## src/rtl/sync_fifo.sv

```systemverilog
// Single-clock FIFO with selectable registered-read or first-word-fall-through
// output, synchronous flush, sticky overflow/underflow and exact occupancy.
// Status flags are registered from the next-state count so they always agree.
module sync_fifo #(
  parameter int unsigned DSIZE = 32,
  parameter int unsigned ASIZE = 6,
  parameter int unsigned AEMPT = 1,
  parameter int unsigned AFULL = 32,
  parameter int unsigned FWFT  = 0
) (
  input  logic             clk_i,
  input  logic             rst_i,
  input  logic [DSIZE-1:0] data_i,
  input  logic             wr_en_i,
  input  logic             rd_en_i,
  input  logic             flush_i,
  output logic [DSIZE-1:0] q_o,
  output logic             full_o,
  output logic             empty_o,
  output logic             almost_full_o,
  output logic             almost_empty_o,
  output logic [ASIZE:0]   data_num_o,
  output logic             overflow_o,
  output logic             underflow_o
);

  localparam int unsigned    DEPTH   = 32'd1 << ASIZE;
  localparam logic [ASIZE:0] DEPTH_L = {1'b1, {ASIZE{1'b0}}};
  localparam logic [ASIZE:0] ONE_L   = {{ASIZE{1'b0}}, 1'b1};
  localparam logic [ASIZE:0] ZERO_L  = {(ASIZE+1){1'b0}};

  // Storage array; contents survive reset and flush, only pointers are cleared.
  logic [DSIZE-1:0] mem_q [DEPTH];

  logic [ASIZE:0] wptr_q, wptr_d;
  logic [ASIZE:0] rptr_q, rptr_d;
  logic [ASIZE:0] count_q, count_d;
  logic           full_q, full_d;
  logic           empty_q, empty_d;
  logic           afull_q, afull_d;
  logic           aempty_q, aempty_d;
  logic           ovf_q, ovf_d;
  logic           unf_q, unf_d;

  logic             wr_acc_s;
  logic             rd_acc_s;
  logic [ASIZE-1:0] waddr_s;
  logic [ASIZE-1:0] raddr_s;

  assign waddr_s = wptr_q[ASIZE-1:0];
  assign raddr_s = rptr_q[ASIZE-1:0];

  // Acceptance is judged on the registered flags of the current cycle, so a
  // read frees a slot only after the edge and a write at Full is always refused.
  always_comb begin
    wr_acc_s = wr_en_i & ~full_q;
    rd_acc_s = rd_en_i & ~empty_q;
  end

  // Next-state pointers, occupancy and sticky error flags; flush wins over access.
  always_comb begin
    wptr_d  = wptr_q;
    rptr_d  = rptr_q;
    count_d = count_q;
    ovf_d   = ovf_q;
    unf_d   = unf_q;
    if (flush_i) begin
      wptr_d  = ZERO_L;
      rptr_d  = ZERO_L;
      count_d = ZERO_L;
      ovf_d   = 1'b0;
      unf_d   = 1'b0;
    end else begin
      if (wr_acc_s) begin
        wptr_d = wptr_q + ONE_L;
      end else begin
        wptr_d = wptr_q;
      end
      if (rd_acc_s) begin
        rptr_d = rptr_q + ONE_L;
      end else begin
        rptr_d = rptr_q;
      end
      case ({wr_acc_s, rd_acc_s})
        2'b10:   count_d = count_q + ONE_L;
        2'b01:   count_d = count_q - ONE_L;
        default: count_d = count_q;
      endcase
      if (wr_en_i & full_q) begin
        ovf_d = 1'b1;
      end else begin
        ovf_d = ovf_q;
      end
      if (rd_en_i & empty_q) begin
        unf_d = 1'b1;
      end else begin
        unf_d = unf_q;
      end
    end
  end

  // Status flags derived from the next count; thresholds compared at 32 bits
  // so an out-of-range threshold parameter cannot be truncated.
  always_comb begin
    full_d   = (count_d == DEPTH_L);
    empty_d  = (count_d == ZERO_L);
    afull_d  = (32'(count_d) >= AFULL);
    aempty_d = (32'(count_d) <= AEMPT);
  end

  // Control and status registers; reset discards all data immediately.
  always_ff @(posedge clk_i or posedge rst_i) begin
    if (rst_i) begin
      wptr_q   <= ZERO_L;
      rptr_q   <= ZERO_L;
      count_q  <= ZERO_L;
      full_q   <= 1'b0;
      empty_q  <= 1'b1;
      afull_q  <= 1'b0;
      aempty_q <= 1'b1;
      ovf_q    <= 1'b0;
      unf_q    <= 1'b0;
    end else begin
      wptr_q   <= wptr_d;
      rptr_q   <= rptr_d;
      count_q  <= count_d;
      full_q   <= full_d;
      empty_q  <= empty_d;
      afull_q  <= afull_d;
      aempty_q <= aempty_d;
      ovf_q    <= ovf_d;
      unf_q    <= unf_d;
    end
  end

  // Array write port; a write in a flush cycle is dropped.
  always_ff @(posedge clk_i) begin
    if (wr_acc_s & ~flush_i) begin
      mem_q[waddr_s] <= data_i;
    end
  end

  generate
    if (FWFT != 0) begin : g_fwft
      // Head word is presented combinationally; valid whenever empty_o is low.
      assign q_o = mem_q[raddr_s];
    end else begin : g_regrd
      logic [DSIZE-1:0] q_q;

      // Registered read: load the head word on an accepted read, hold otherwise.
      always_ff @(posedge clk_i or posedge rst_i) begin
        if (rst_i) begin
          q_q <= {DSIZE{1'b0}};
        end else if (rd_acc_s & ~flush_i) begin
          q_q <= mem_q[raddr_s];
        end else begin
          q_q <= q_q;
        end
      end

      assign q_o = q_q;
    end
  endgenerate

  assign full_o         = full_q;
  assign empty_o        = empty_q;
  assign almost_full_o  = afull_q;
  assign almost_empty_o = aempty_q;
  assign data_num_o     = count_q;
  assign overflow_o     = ovf_q;
  assign underflow_o    = unf_q;

endmodule

```

## config.mk

```make
export PLATFORM = ihp-sg13g2
export DESIGN_NAME = sync_fifo
export DESIGN_NICKNAME = d
export VERILOG_FILES = /design/src/rtl/sync_fifo.sv
export SDC_FILE = /design/constraint.sdc
export NUM_CORES = 2
export LEC_CHECK = 0
export BUFFER_PORTS_ARGS = -buffer_cell sg13g2_buf_2
export CAP_MARGIN = 15
export CORE_ASPECT_RATIO = 0.9
export CORE_UTILIZATION = 46
export CTS_CLUSTER_DIAMETER = 100
export DETAILED_ROUTE_END_ITERATION = 7
export PLACE_DENSITY_LB_ADDON = 0.08
export SYNTH_ARGS = -nofsm -noshare
export SYNTH_HDL_FRONTEND = slang
export SYNTH_SLANG_ARGS = --single-unit
```

## constraint.sdc

```tcl
create_clock -name clk_i -period 2.1 [get_ports clk_i]
set_input_delay 0.63 -clock clk_i [delete_from_list [all_inputs] [get_ports clk_i]]
set_output_delay 0.63 -clock clk_i [all_outputs]
set_load 0.01 [all_outputs]
```

## ihp-sg13g2_excerpts/config.mk

```make
# From ihp-sg13g2/config.mk (excerpt)
# The design's config.mk overrides what is set with ?=.
export DONT_USE_CELLS += \
sg13g2_lgcp_1 \
sg13g2_sighold \
sg13g2_slgcp_1 \
sg13g2_dfrbp_2
export CORE_MARGIN ?= 17.5
export PLACE_DENSITY ?= 0.65
export MIN_ROUTING_LAYER    ?= Metal2
export MAX_ROUTING_LAYER    ?= Metal5
```

## ihp-sg13g2_excerpts/tech.lef

```lef
# From ihp-sg13g2/lef/sg13g2_tech.lef (excerpt)
LAYER Metal2
  TYPE ROUTING ;
  DIRECTION VERTICAL ;
  PITCH 0.48 ;
  WIDTH 0.20 ;
END Metal2
LAYER Metal3
  TYPE ROUTING ;
  DIRECTION HORIZONTAL ;
  PITCH 0.42 ;
  WIDTH 0.20 ;
END Metal3
LAYER Metal4
  TYPE ROUTING ;
  DIRECTION VERTICAL ;
  PITCH 0.48 ;
  WIDTH 0.20 ;
END Metal4
LAYER Metal5
  TYPE ROUTING ;
  DIRECTION HORIZONTAL ;
  PITCH 0.42 ;
  WIDTH 0.20 ;
END Metal5
# From ihp-sg13g2/lef/sg13g2_stdcell.lef (excerpt)
SITE CoreSite
  CLASS CORE ;
  SIZE 0.48 BY 3.78 ;
END CoreSite
```

## ihp-sg13g2_excerpts/setRC.tcl

```tcl
# From ihp-sg13g2/setRC.tcl (excerpt)
# Resistance in kohm and capacitance in pF, per um of wire. Final timing uses extracted values instead.
set_layer_rc -layer Metal2 -resistance 2.53519E-03 -capacitance 1.69121E-04
set_layer_rc -layer Metal3 -resistance 1.54329E-03 -capacitance 1.82832E-04
set_layer_rc -layer Metal4 -resistance 6.31424E-04 -capacitance 1.66454E-04
set_layer_rc -layer Metal5 -resistance 6.84051E-04 -capacitance 8.57431E-05
set_wire_rc -signal -resistance 2.07259E-03 -capacitance 1.73072E-04
set_wire_rc -clock -resistance 2.48603E-03 -capacitance 1.44812E-04
```

## ihp-sg13g2_excerpts/cells.lib

```liberty
/* An excerpt, not the whole library; the values are those that the flow read. Cells: for some kinds
   of gate, the type with the most total area after synthesis. Some cells of the worst setup path
   after synthesis are included. Some of that path's arcs have their delay table, in full.
   Everything else is left out. */
/* ihp-sg13g2/lib/sg13g2_stdcell_typ_1p20V_25C.lib */
library (sg13g2_stdcell_typ_1p20V_25C) {
  delay_model : table_lookup;
  capacitive_load_unit (1,pf);
  leakage_power_unit : "1pW";
  time_unit : "1ns";
  voltage_unit : "1V";
  nom_temperature : 25;
  nom_voltage : 1.2;
  operating_conditions (sg13g2_stdcell_typ_1p20V_25C) {
    process : 1;
    temperature : 25;
    voltage : 1.2;
  }
  lu_table_template (TIMING_DELAY_7x7ds1) {
    variable_1 : input_net_transition;
    variable_2 : total_output_net_capacitance;
  }
  cell (sg13g2_and2_1) {
    area : 9.072;
    pin (X) {
      direction : "output";
      function : "(A*B)";
      timing () {
        related_pin : "A";
        timing_sense : positive_unate;
        timing_type : combinational;
        cell_rise (TIMING_DELAY_7x7ds1) {
          index_1 ("0.0186, 0.0966, 0.174, 0.3294, 0.6408, 1.263, 2.5074");
          index_2 ("0.001, 0.0234, 0.039, 0.0648, 0.108, 0.18, 0.3");
          values ( \
            "0.0662975, 0.135082, 0.178785, 0.250414, 0.370133, 0.569514, 0.901405", \
            "0.0984872, 0.168245, 0.211872, 0.283658, 0.403311, 0.603293, 0.934841", \
            "0.119611, 0.190195, 0.234048, 0.305842, 0.425474, 0.624939, 0.957404", \
            "0.149466, 0.222967, 0.266575, 0.337999, 0.457728, 0.657588, 0.989787", \
            "0.189275, 0.270038, 0.31354, 0.384691, 0.503639, 0.703789, 1.03538", \
            "0.24278, 0.336912, 0.380839, 0.4522, 0.570777, 0.769751, 1.10164", \
            "0.314294, 0.430414, 0.478318, 0.550556, 0.670703, 0.870141, 1.2022" \
          );
        }
      }
    }
    pin (A) {
      direction : "input";
      capacitance : 0.00254256;
      rise_capacitance : 0.00254437;
      fall_capacitance : 0.00254074;
    }
    pin (B) {
      direction : "input";
      capacitance : 0.00253612;
      rise_capacitance : 0.0025895;
      fall_capacitance : 0.00248274;
    }
  }
  cell (sg13g2_buf_8) {
    area : 23.5872;
    cell_leakage_power : 692.69;
    pin (X) {
      direction : "output";
      function : "A";
    }
    pin (A) {
      direction : "input";
      capacitance : 0.00856578;
      rise_capacitance : 0.00870885;
      fall_capacitance : 0.00842272;
    }
  }
  cell (sg13g2_dfrbpq_1) {
    area : 48.9888;
    cell_leakage_power : 510.516;
    pin (Q) {
      direction : "output";
      function : "IQ";
    }
    pin (CLK) {
      direction : "input";
      capacitance : 0.00276968;
      rise_capacitance : 0.00296935;
      fall_capacitance : 0.00253673;
    }
    pin (D) {
      direction : "input";
      capacitance : 0.00141962;
      rise_capacitance : 0.00140953;
      fall_capacitance : 0.00142972;
    }
    pin (RESET_B) {
      direction : "input";
      capacitance : 0.00508666;
      rise_capacitance : 0.00509659;
      fall_capacitance : 0.00507838;
    }
    ff (IQ,IQN) {
      clear : "RESET_B'";
      clocked_on : "CLK";
      next_state : "D";
    }
  }
  cell (sg13g2_mux2_1) {
    area : 18.144;
    cell_leakage_power : 246.339;
    pin (X) {
      direction : "output";
      function : "(!S*A0)+(S*A1)";
    }
    pin (A0) {
      direction : "input";
      capacitance : 0.00278055;
      rise_capacitance : 0.00282301;
      fall_capacitance : 0.00273808;
    }
    pin (A1) {
      direction : "input";
      capacitance : 0.00288461;
      rise_capacitance : 0.0029269;
      fall_capacitance : 0.00284232;
    }
    pin (S) {
      direction : "input";
      capacitance : 0.00505031;
      rise_capacitance : 0.00509659;
      fall_capacitance : 0.00500403;
    }
  }
  cell (sg13g2_nand2_1) {
    area : 7.2576;
    pin (Y) {
      direction : "output";
      function : "!(A*B)";
      timing () {
        related_pin : "A";
        timing_sense : negative_unate;
        timing_type : combinational;
        cell_fall (TIMING_DELAY_7x7ds1) {
          index_1 ("0.0186, 0.0966, 0.174, 0.3294, 0.6408, 1.263, 2.5074");
          index_2 ("0.001, 0.0234, 0.039, 0.0648, 0.108, 0.18, 0.3");
          values ( \
            "0.0301493, 0.124142, 0.187883, 0.29313, 0.469409, 0.762919, 1.25192", \
            "0.0529312, 0.165599, 0.230177, 0.335584, 0.511926, 0.805905, 1.2946", \
            "0.0657727, 0.201198, 0.27019, 0.377409, 0.55381, 0.84744, 1.33675", \
            "0.083334, 0.257155, 0.338092, 0.455491, 0.636576, 0.930417, 1.41947", \
            "0.108238, 0.339725, 0.442995, 0.58445, 0.789091, 1.09727, 1.58804", \
            "0.142924, 0.458353, 0.594399, 0.778627, 1.03151, 1.38982, 1.91688", \
            "0.191579, 0.617376, 0.80621, 1.05328, 1.38733, 1.84044, 2.47157" \
          );
        }
      }
    }
    pin (A) {
      direction : "input";
      capacitance : 0.00288593;
      rise_capacitance : 0.00292764;
      fall_capacitance : 0.00284422;
    }
    pin (B) {
      direction : "input";
      capacitance : 0.00297812;
      rise_capacitance : 0.00309603;
      fall_capacitance : 0.0028602;
    }
  }
  cell (sg13g2_nand3_1) {
    area : 9.072;
    cell_leakage_power : 87.1848;
    pin (Y) {
      direction : "output";
      function : "!(A*B*C)";
    }
    pin (A) {
      direction : "input";
      capacitance : 0.00287977;
      rise_capacitance : 0.00291574;
      fall_capacitance : 0.0028438;
    }
    pin (B) {
      direction : "input";
      capacitance : 0.00300949;
      rise_capacitance : 0.00311491;
      fall_capacitance : 0.00290407;
    }
    pin (C) {
      direction : "input";
      capacitance : 0.00297917;
      rise_capacitance : 0.00310025;
      fall_capacitance : 0.00285809;
    }
  }
  cell (sg13g2_nor2_1) {
    area : 7.2576;
    cell_leakage_power : 82.9235;
    pin (Y) {
      direction : "output";
      function : "!(A+B)";
    }
    pin (A) {
      direction : "input";
      capacitance : 0.00304068;
      rise_capacitance : 0.00301218;
      fall_capacitance : 0.00306918;
    }
    pin (B) {
      direction : "input";
      capacitance : 0.00291906;
      rise_capacitance : 0.00299277;
      fall_capacitance : 0.00284534;
    }
  }
}
```

# Word level (Yosys, flattened, before mapping)
# Memories as Yosys holds them, arrays and structs flattened. A register that Yosys moved wholly into a read port is not among the register bits.
# Cells that the tools add are included.
# Widths: inputs -> output; s select.
# op_classes
add_sub_neg,4
magnitude_cmp,2
n_eq_ne,3
muxes,12
bitwise_logic,9
reduce_logical,5
# op_table
cell,n
$mux 7,5
$add 7x1->7 const B,3
$pmux 7 s2,1
$reduce_bool 2->1,4
$eq 7x7->1 const B,1
$ge 7x6->1 const B,1
$le 7x1->1 const B,1
$logic_not 7->1,1
$sub 7x1->7 const B,1
$and 1x1->1,6
$mux 1,6
$not 1->1,3
$eq 2x1->1 const B,1
$eq 2x2->1 const B,1
# word_totals
ff_bits,27
ram_bits,2048
input_bits,37
output_inout_bits,45
word_cells,45
mem_count,1
# mem_list
name,depth,width,rd,rd_ports_with_merged_regs,write_ports,line_no,text
mem_q,64,32,1,1,1,33,logic [DSIZE-1:0] mem_q [DEPTH];

# Logic depth before layout (Yosys ltp)
# depth
word_depth,6
mapped_depth,10
mapped_depth_nobuf,6

# Worst setup path before layout
# No wires, ideal clock.
# synth_timing
path_kind,input to register
from,input port wr_en_i
to,memory mem_q[56][10]
setup_ns,0.118
t_arrival_ns,1.562
required_time_ns,1.982
path_slack_ns,0.421
stages,10
n_path_buf,5
cell_sequence,nor2b_2 > buf_8 > and2_2 > buf_8 > and2_1 > buf_8 > nand2_1 > buf_4 > buf_16 > mux2_1
# synth_between
elab_chain_len,4
# synth_rtl
element,line_no,text
start: declaration,14,"input logic wr_en_i,"
$and 1x1->1,56,wr_acc_s = wr_en_i & ~full_q;
$and 1x1->1,138,if (wr_acc_s & ~flush_i) begin
$mux 1,138,
$mux 1 (not written as such),139,mem_q[waddr_s] <= data_i;
end: declaration,33,
# No other way between the ends.

# The excerpt's cells in the synthesized netlist
# synth_cells_by_type
lib_cell,n,area_um2
dfrbpq_1,2105,103121.4
mux2_1,2123,38519.7
buf_8,218,5142.0
nand3_1,111,1007.0
nor2_1,137,994.3
nand2_1,95,689.5
and2_1,11,99.8
other types (32),1605,32425.7
total,6405,181999.4

# Worst setup path after synthesis, arc by arc
# No wires, ideal clock.
# synth_launch
path_kind,input to register
port_arrival_ns,0.6300
# synth_arcs
lib_cell,pins,edge_in_out,input_transition_ns,output_load_pF,cell_delay_ns,out_arrival_ns
nor2b_2,B_N to Y,rise to rise,0.0000,0.0147,0.1099,0.7399
buf_8,A to X,rise to rise,0.0854,0.0405,0.1039,0.8438
and2_2,A to X,rise to rise,0.0362,0.0087,0.1034,0.9472
buf_8,A to X,rise to rise,0.0372,0.0306,0.0765,1.0237
and2_1,A to X,rise to rise,0.0294,0.0087,0.0945,1.1182
buf_8,A to X,rise to rise,0.0500,0.0147,0.0765,1.1947
nand2_1,A to Y,rise to fall,0.0224,0.0036,0.0421,1.2368
buf_4,A to X,fall to fall,0.0383,0.0603,0.1132,1.3499
buf_16,A to X,fall to fall,0.0598,0.0500,0.0915,1.4414
mux2_1,S to X,fall to rise,0.0266,0.0014,0.1202,1.5617
# synth_capture
t_arrival_ns,1.5617
required_time_ns,1.9822
path_slack_ns,0.4205

==> flow_metrics.tcl <==
set metrics [dict create \
    grt_overflow_total 0 \
    hpwlAfterDp_um 320000 \
    grt_start_max_net_pins 17 \
    rsz0062_at_grt "false" \
    synth_top_area_share 0.567 \
    leakage_uw 12.5 \
    die_area_mm2 0.441 \
    postSynthAreaPerCell_um2 28.4 \
    required_ps 2440 \
    fin_skew_ps 16.4 \
    cts_inserted_buffers 345 \
    status "complete, but fails checks" \
    path_max_fanout 8 \
    violations "max-fanout violations" \
    drv_fanout 1 \
    grt_pass1_vias 63836 \
    clk_latency_ps 470 \
    nets 9423 \
    ant_nets 0 \
    netlist_instances 6405 \
    ys_ff_latch 2105 \
    coreArea_mm2 0.393 \
    post-route-period-util 0.929 \
    final-instance-count-excl-fill 9411 \
    syn_area_mm2 0.182 \
    cp.arrival_ps 2290 \
    cts_tree "built" \
    seq_area_mm2 0.103 \
    routed_via_density 6.12 \
    wl_um 421000 \
    clockBufferDepth 4 \
    hp-start "underflow_o" \
    synthFlopType "dfrbpq_1" \
    cp-startpoint "rptr_q[3]" \
    layout-drive-gt1-share 0.129 \
    cts_sinks 2105 \
    cp-end-kind "register" \
    fp.dieW_um 698 \
    yosysTopAreaCell "dfrbpq_1" \
    wl_per_cell_um 44.7 \
    start_util 0.463 \
    antenna_found_initial 5 \
    hold_violations 0 \
    firstDrtPassIters 5 \
    start_kind "register" \
    track_usage 0.120 \
    wl_metal2_um 202000 \
    clk_pin_slew_ps 30 \
    grt_pass1_wl_um 586000 \
    die_y_um 632 \
    htreeDepth 6 \
    fillCellCount 19256 \
    yosysUniqueCellTypes 39 \
    dp.cells 9037 \
    synth.area.top_cells "dfrbpq_1 (57%), mux2_1 (21%), mux4_1 (11%)" \
    syn_to_final_growth_pct 20.9 \
    wl_metal4_um 7940 \
    gp_congestion 0.476 \
    wl_metal3_um 211000 \
    rows 157 \
    yosysSeqAreaShare 0.567 \
    min_period_ps 1950 \
    yosysWarnings 1 \
    drt_iter0_markers 2693 \
    max-slew-margin-rel 0.784 \
    cap_violations 0 \
    tap_cells 0 \
    power.total_uw 105000 \
    multi_input_area_mm2 0.0662 \
    hold_path.class "reg -> reg" \
    clock-root-buffer "buf_16" \
    slew_viol_final 0 \
    antenna_cells 0 \
    criticalPathCategory "reg -> reg" \
    ioPinCount 82 \
    setup-violations-final 0 \
    ir_drop_mv 10.6 \
    tightestPinTransition_ps 542 \
    numPortBuffers 81 \
    fmax_mhz 513 \
    vias 57619 \
    drc 0 \
    r2r_start "rptr_q[3]" \
    power_density_mw_per_mm2 477 \
]
==> through the flow <==
step	setup slack [ps]	setup TNS, ps	hold WS [ps]	utilization	area (um^2)
floorplan	263	0	287	-	197000
global placement	-232	-46170	273	0.516	203000
detailed placement	-229	-39230	274	0.516	203000
CTS	3.51	0	147	0.559	220000
global route	7.74	0	151	0.560	220000
finish	149	0	283	0.560	220000
==> final timing paths <==
path / endpoint / slack, ps / cells past startpoint
worst max-delay path: q_o[21] / 150 / 10
worst min-delay path: underflow_o / 280 / 2
worst max register to register: q_o[21] / 150 / 10
worst min register to register: underflow_o / 280 / 2
max in group asynchronous: q_o[1] / 950 / 4
min in group asynchronous: q_o[20] / 530 / 3
==> cell usage after synthesis, drive strengths merged, types with 4 or more instances <==
library cell	count
nor2b	30
and4	4
buf	777
nand3	111
or2	9
mux2	2124
nand2	110
nand3b	4
dfrbpq	2105
a21oi	67
mux4	511
nand2b	89
nor2	165
xor2	6
and2	12
a221oi	24
nor4	69
a21o	4
inv	13
xnor2	14
nand4	11
nor3	48
a22oi	32
o21ai	63
==> critical path: stages, from the launching register on <==
cell      delay [ps]
dfrbpq_2         270
buf_8            130
buf_1            150
inv_2            170
buf_8            160
buf_1            330
nand2_1          160
nor2_1           130
nor3_1            70
o21ai_1          150
nand3_1          100
==> cell type report <==
class                      count  area share
clock inverter                 3    0.000107
inverter                      13    0.000346
clock buffer                 369      0.0761
multi-input combinational   3509       0.301
tie                         2048      0.0676
timing repair buffer        1364      0.0859
sequential                  2105       0.469
==> power breakdown <==
part           internal [uW]  switching, uW  total, uW
registers              56500            770      57200
logic                   5420           3660       9070
clock network          25600          12900      38500
total                  87500          17300     105000
==> cell usage in the layout (no fill, tap or decap), drive strengths merged <==
cell type and n:
xor2 6, a21o 4, nor2b 30, inv 16
dfrbpq 2105, nor4 69, or2 9, mux2 2124
nand2b 89, nand3b 4, xnor2 14, nand3 111
a22oi 32, a21oi 67, buf 1733, a221oi 24
tiehi 2048, nand2 110, o21ai 63, mux4 511
and2 12, nand4 11, nor2 165, nor3 48
and4 4, and3 2
==> repair_timing <==
item | 4_1_cts | 5_1_grt
pin swaps | 3 | 3
setup buffers | 2 | 0
resized for setup | 14 | 12
setup endpoints to repair | 17 | 20
hold buffers | 0 | 0
==> state kept, by name (all words and copies together), names as in the netlist <==
register	cells
mem_q	2048
q_o	32
data_num_o	7
rptr_q	6
wptr_q	6
almost_empty_o	1
almost_full_o	1
empty_o	1
full_o	1
overflow_o	1
underflow_o	1
==> logic make-up after synthesis <==
group / Yosys count / synth area share
compound gates: 190 / 0.0106
other cells: 1 / 0.0000399
xor+xnor: 20 / 0.00160
simple gates: 664 / 0.0326
mux: 2635 / 0.319
buf+inv: 790 / 0.0699
flops: 2105 / 0.567
==> metal layers <==
layer / global-route usage / part of all wire
Metal5: 0 / 0.00035
Metal4: 0.00366 / 0.019
Metal3: 0.223 / 0.50
Metal2: 0.257 / 0.48
No activity file was read; power rests on OpenSTA's default activity.
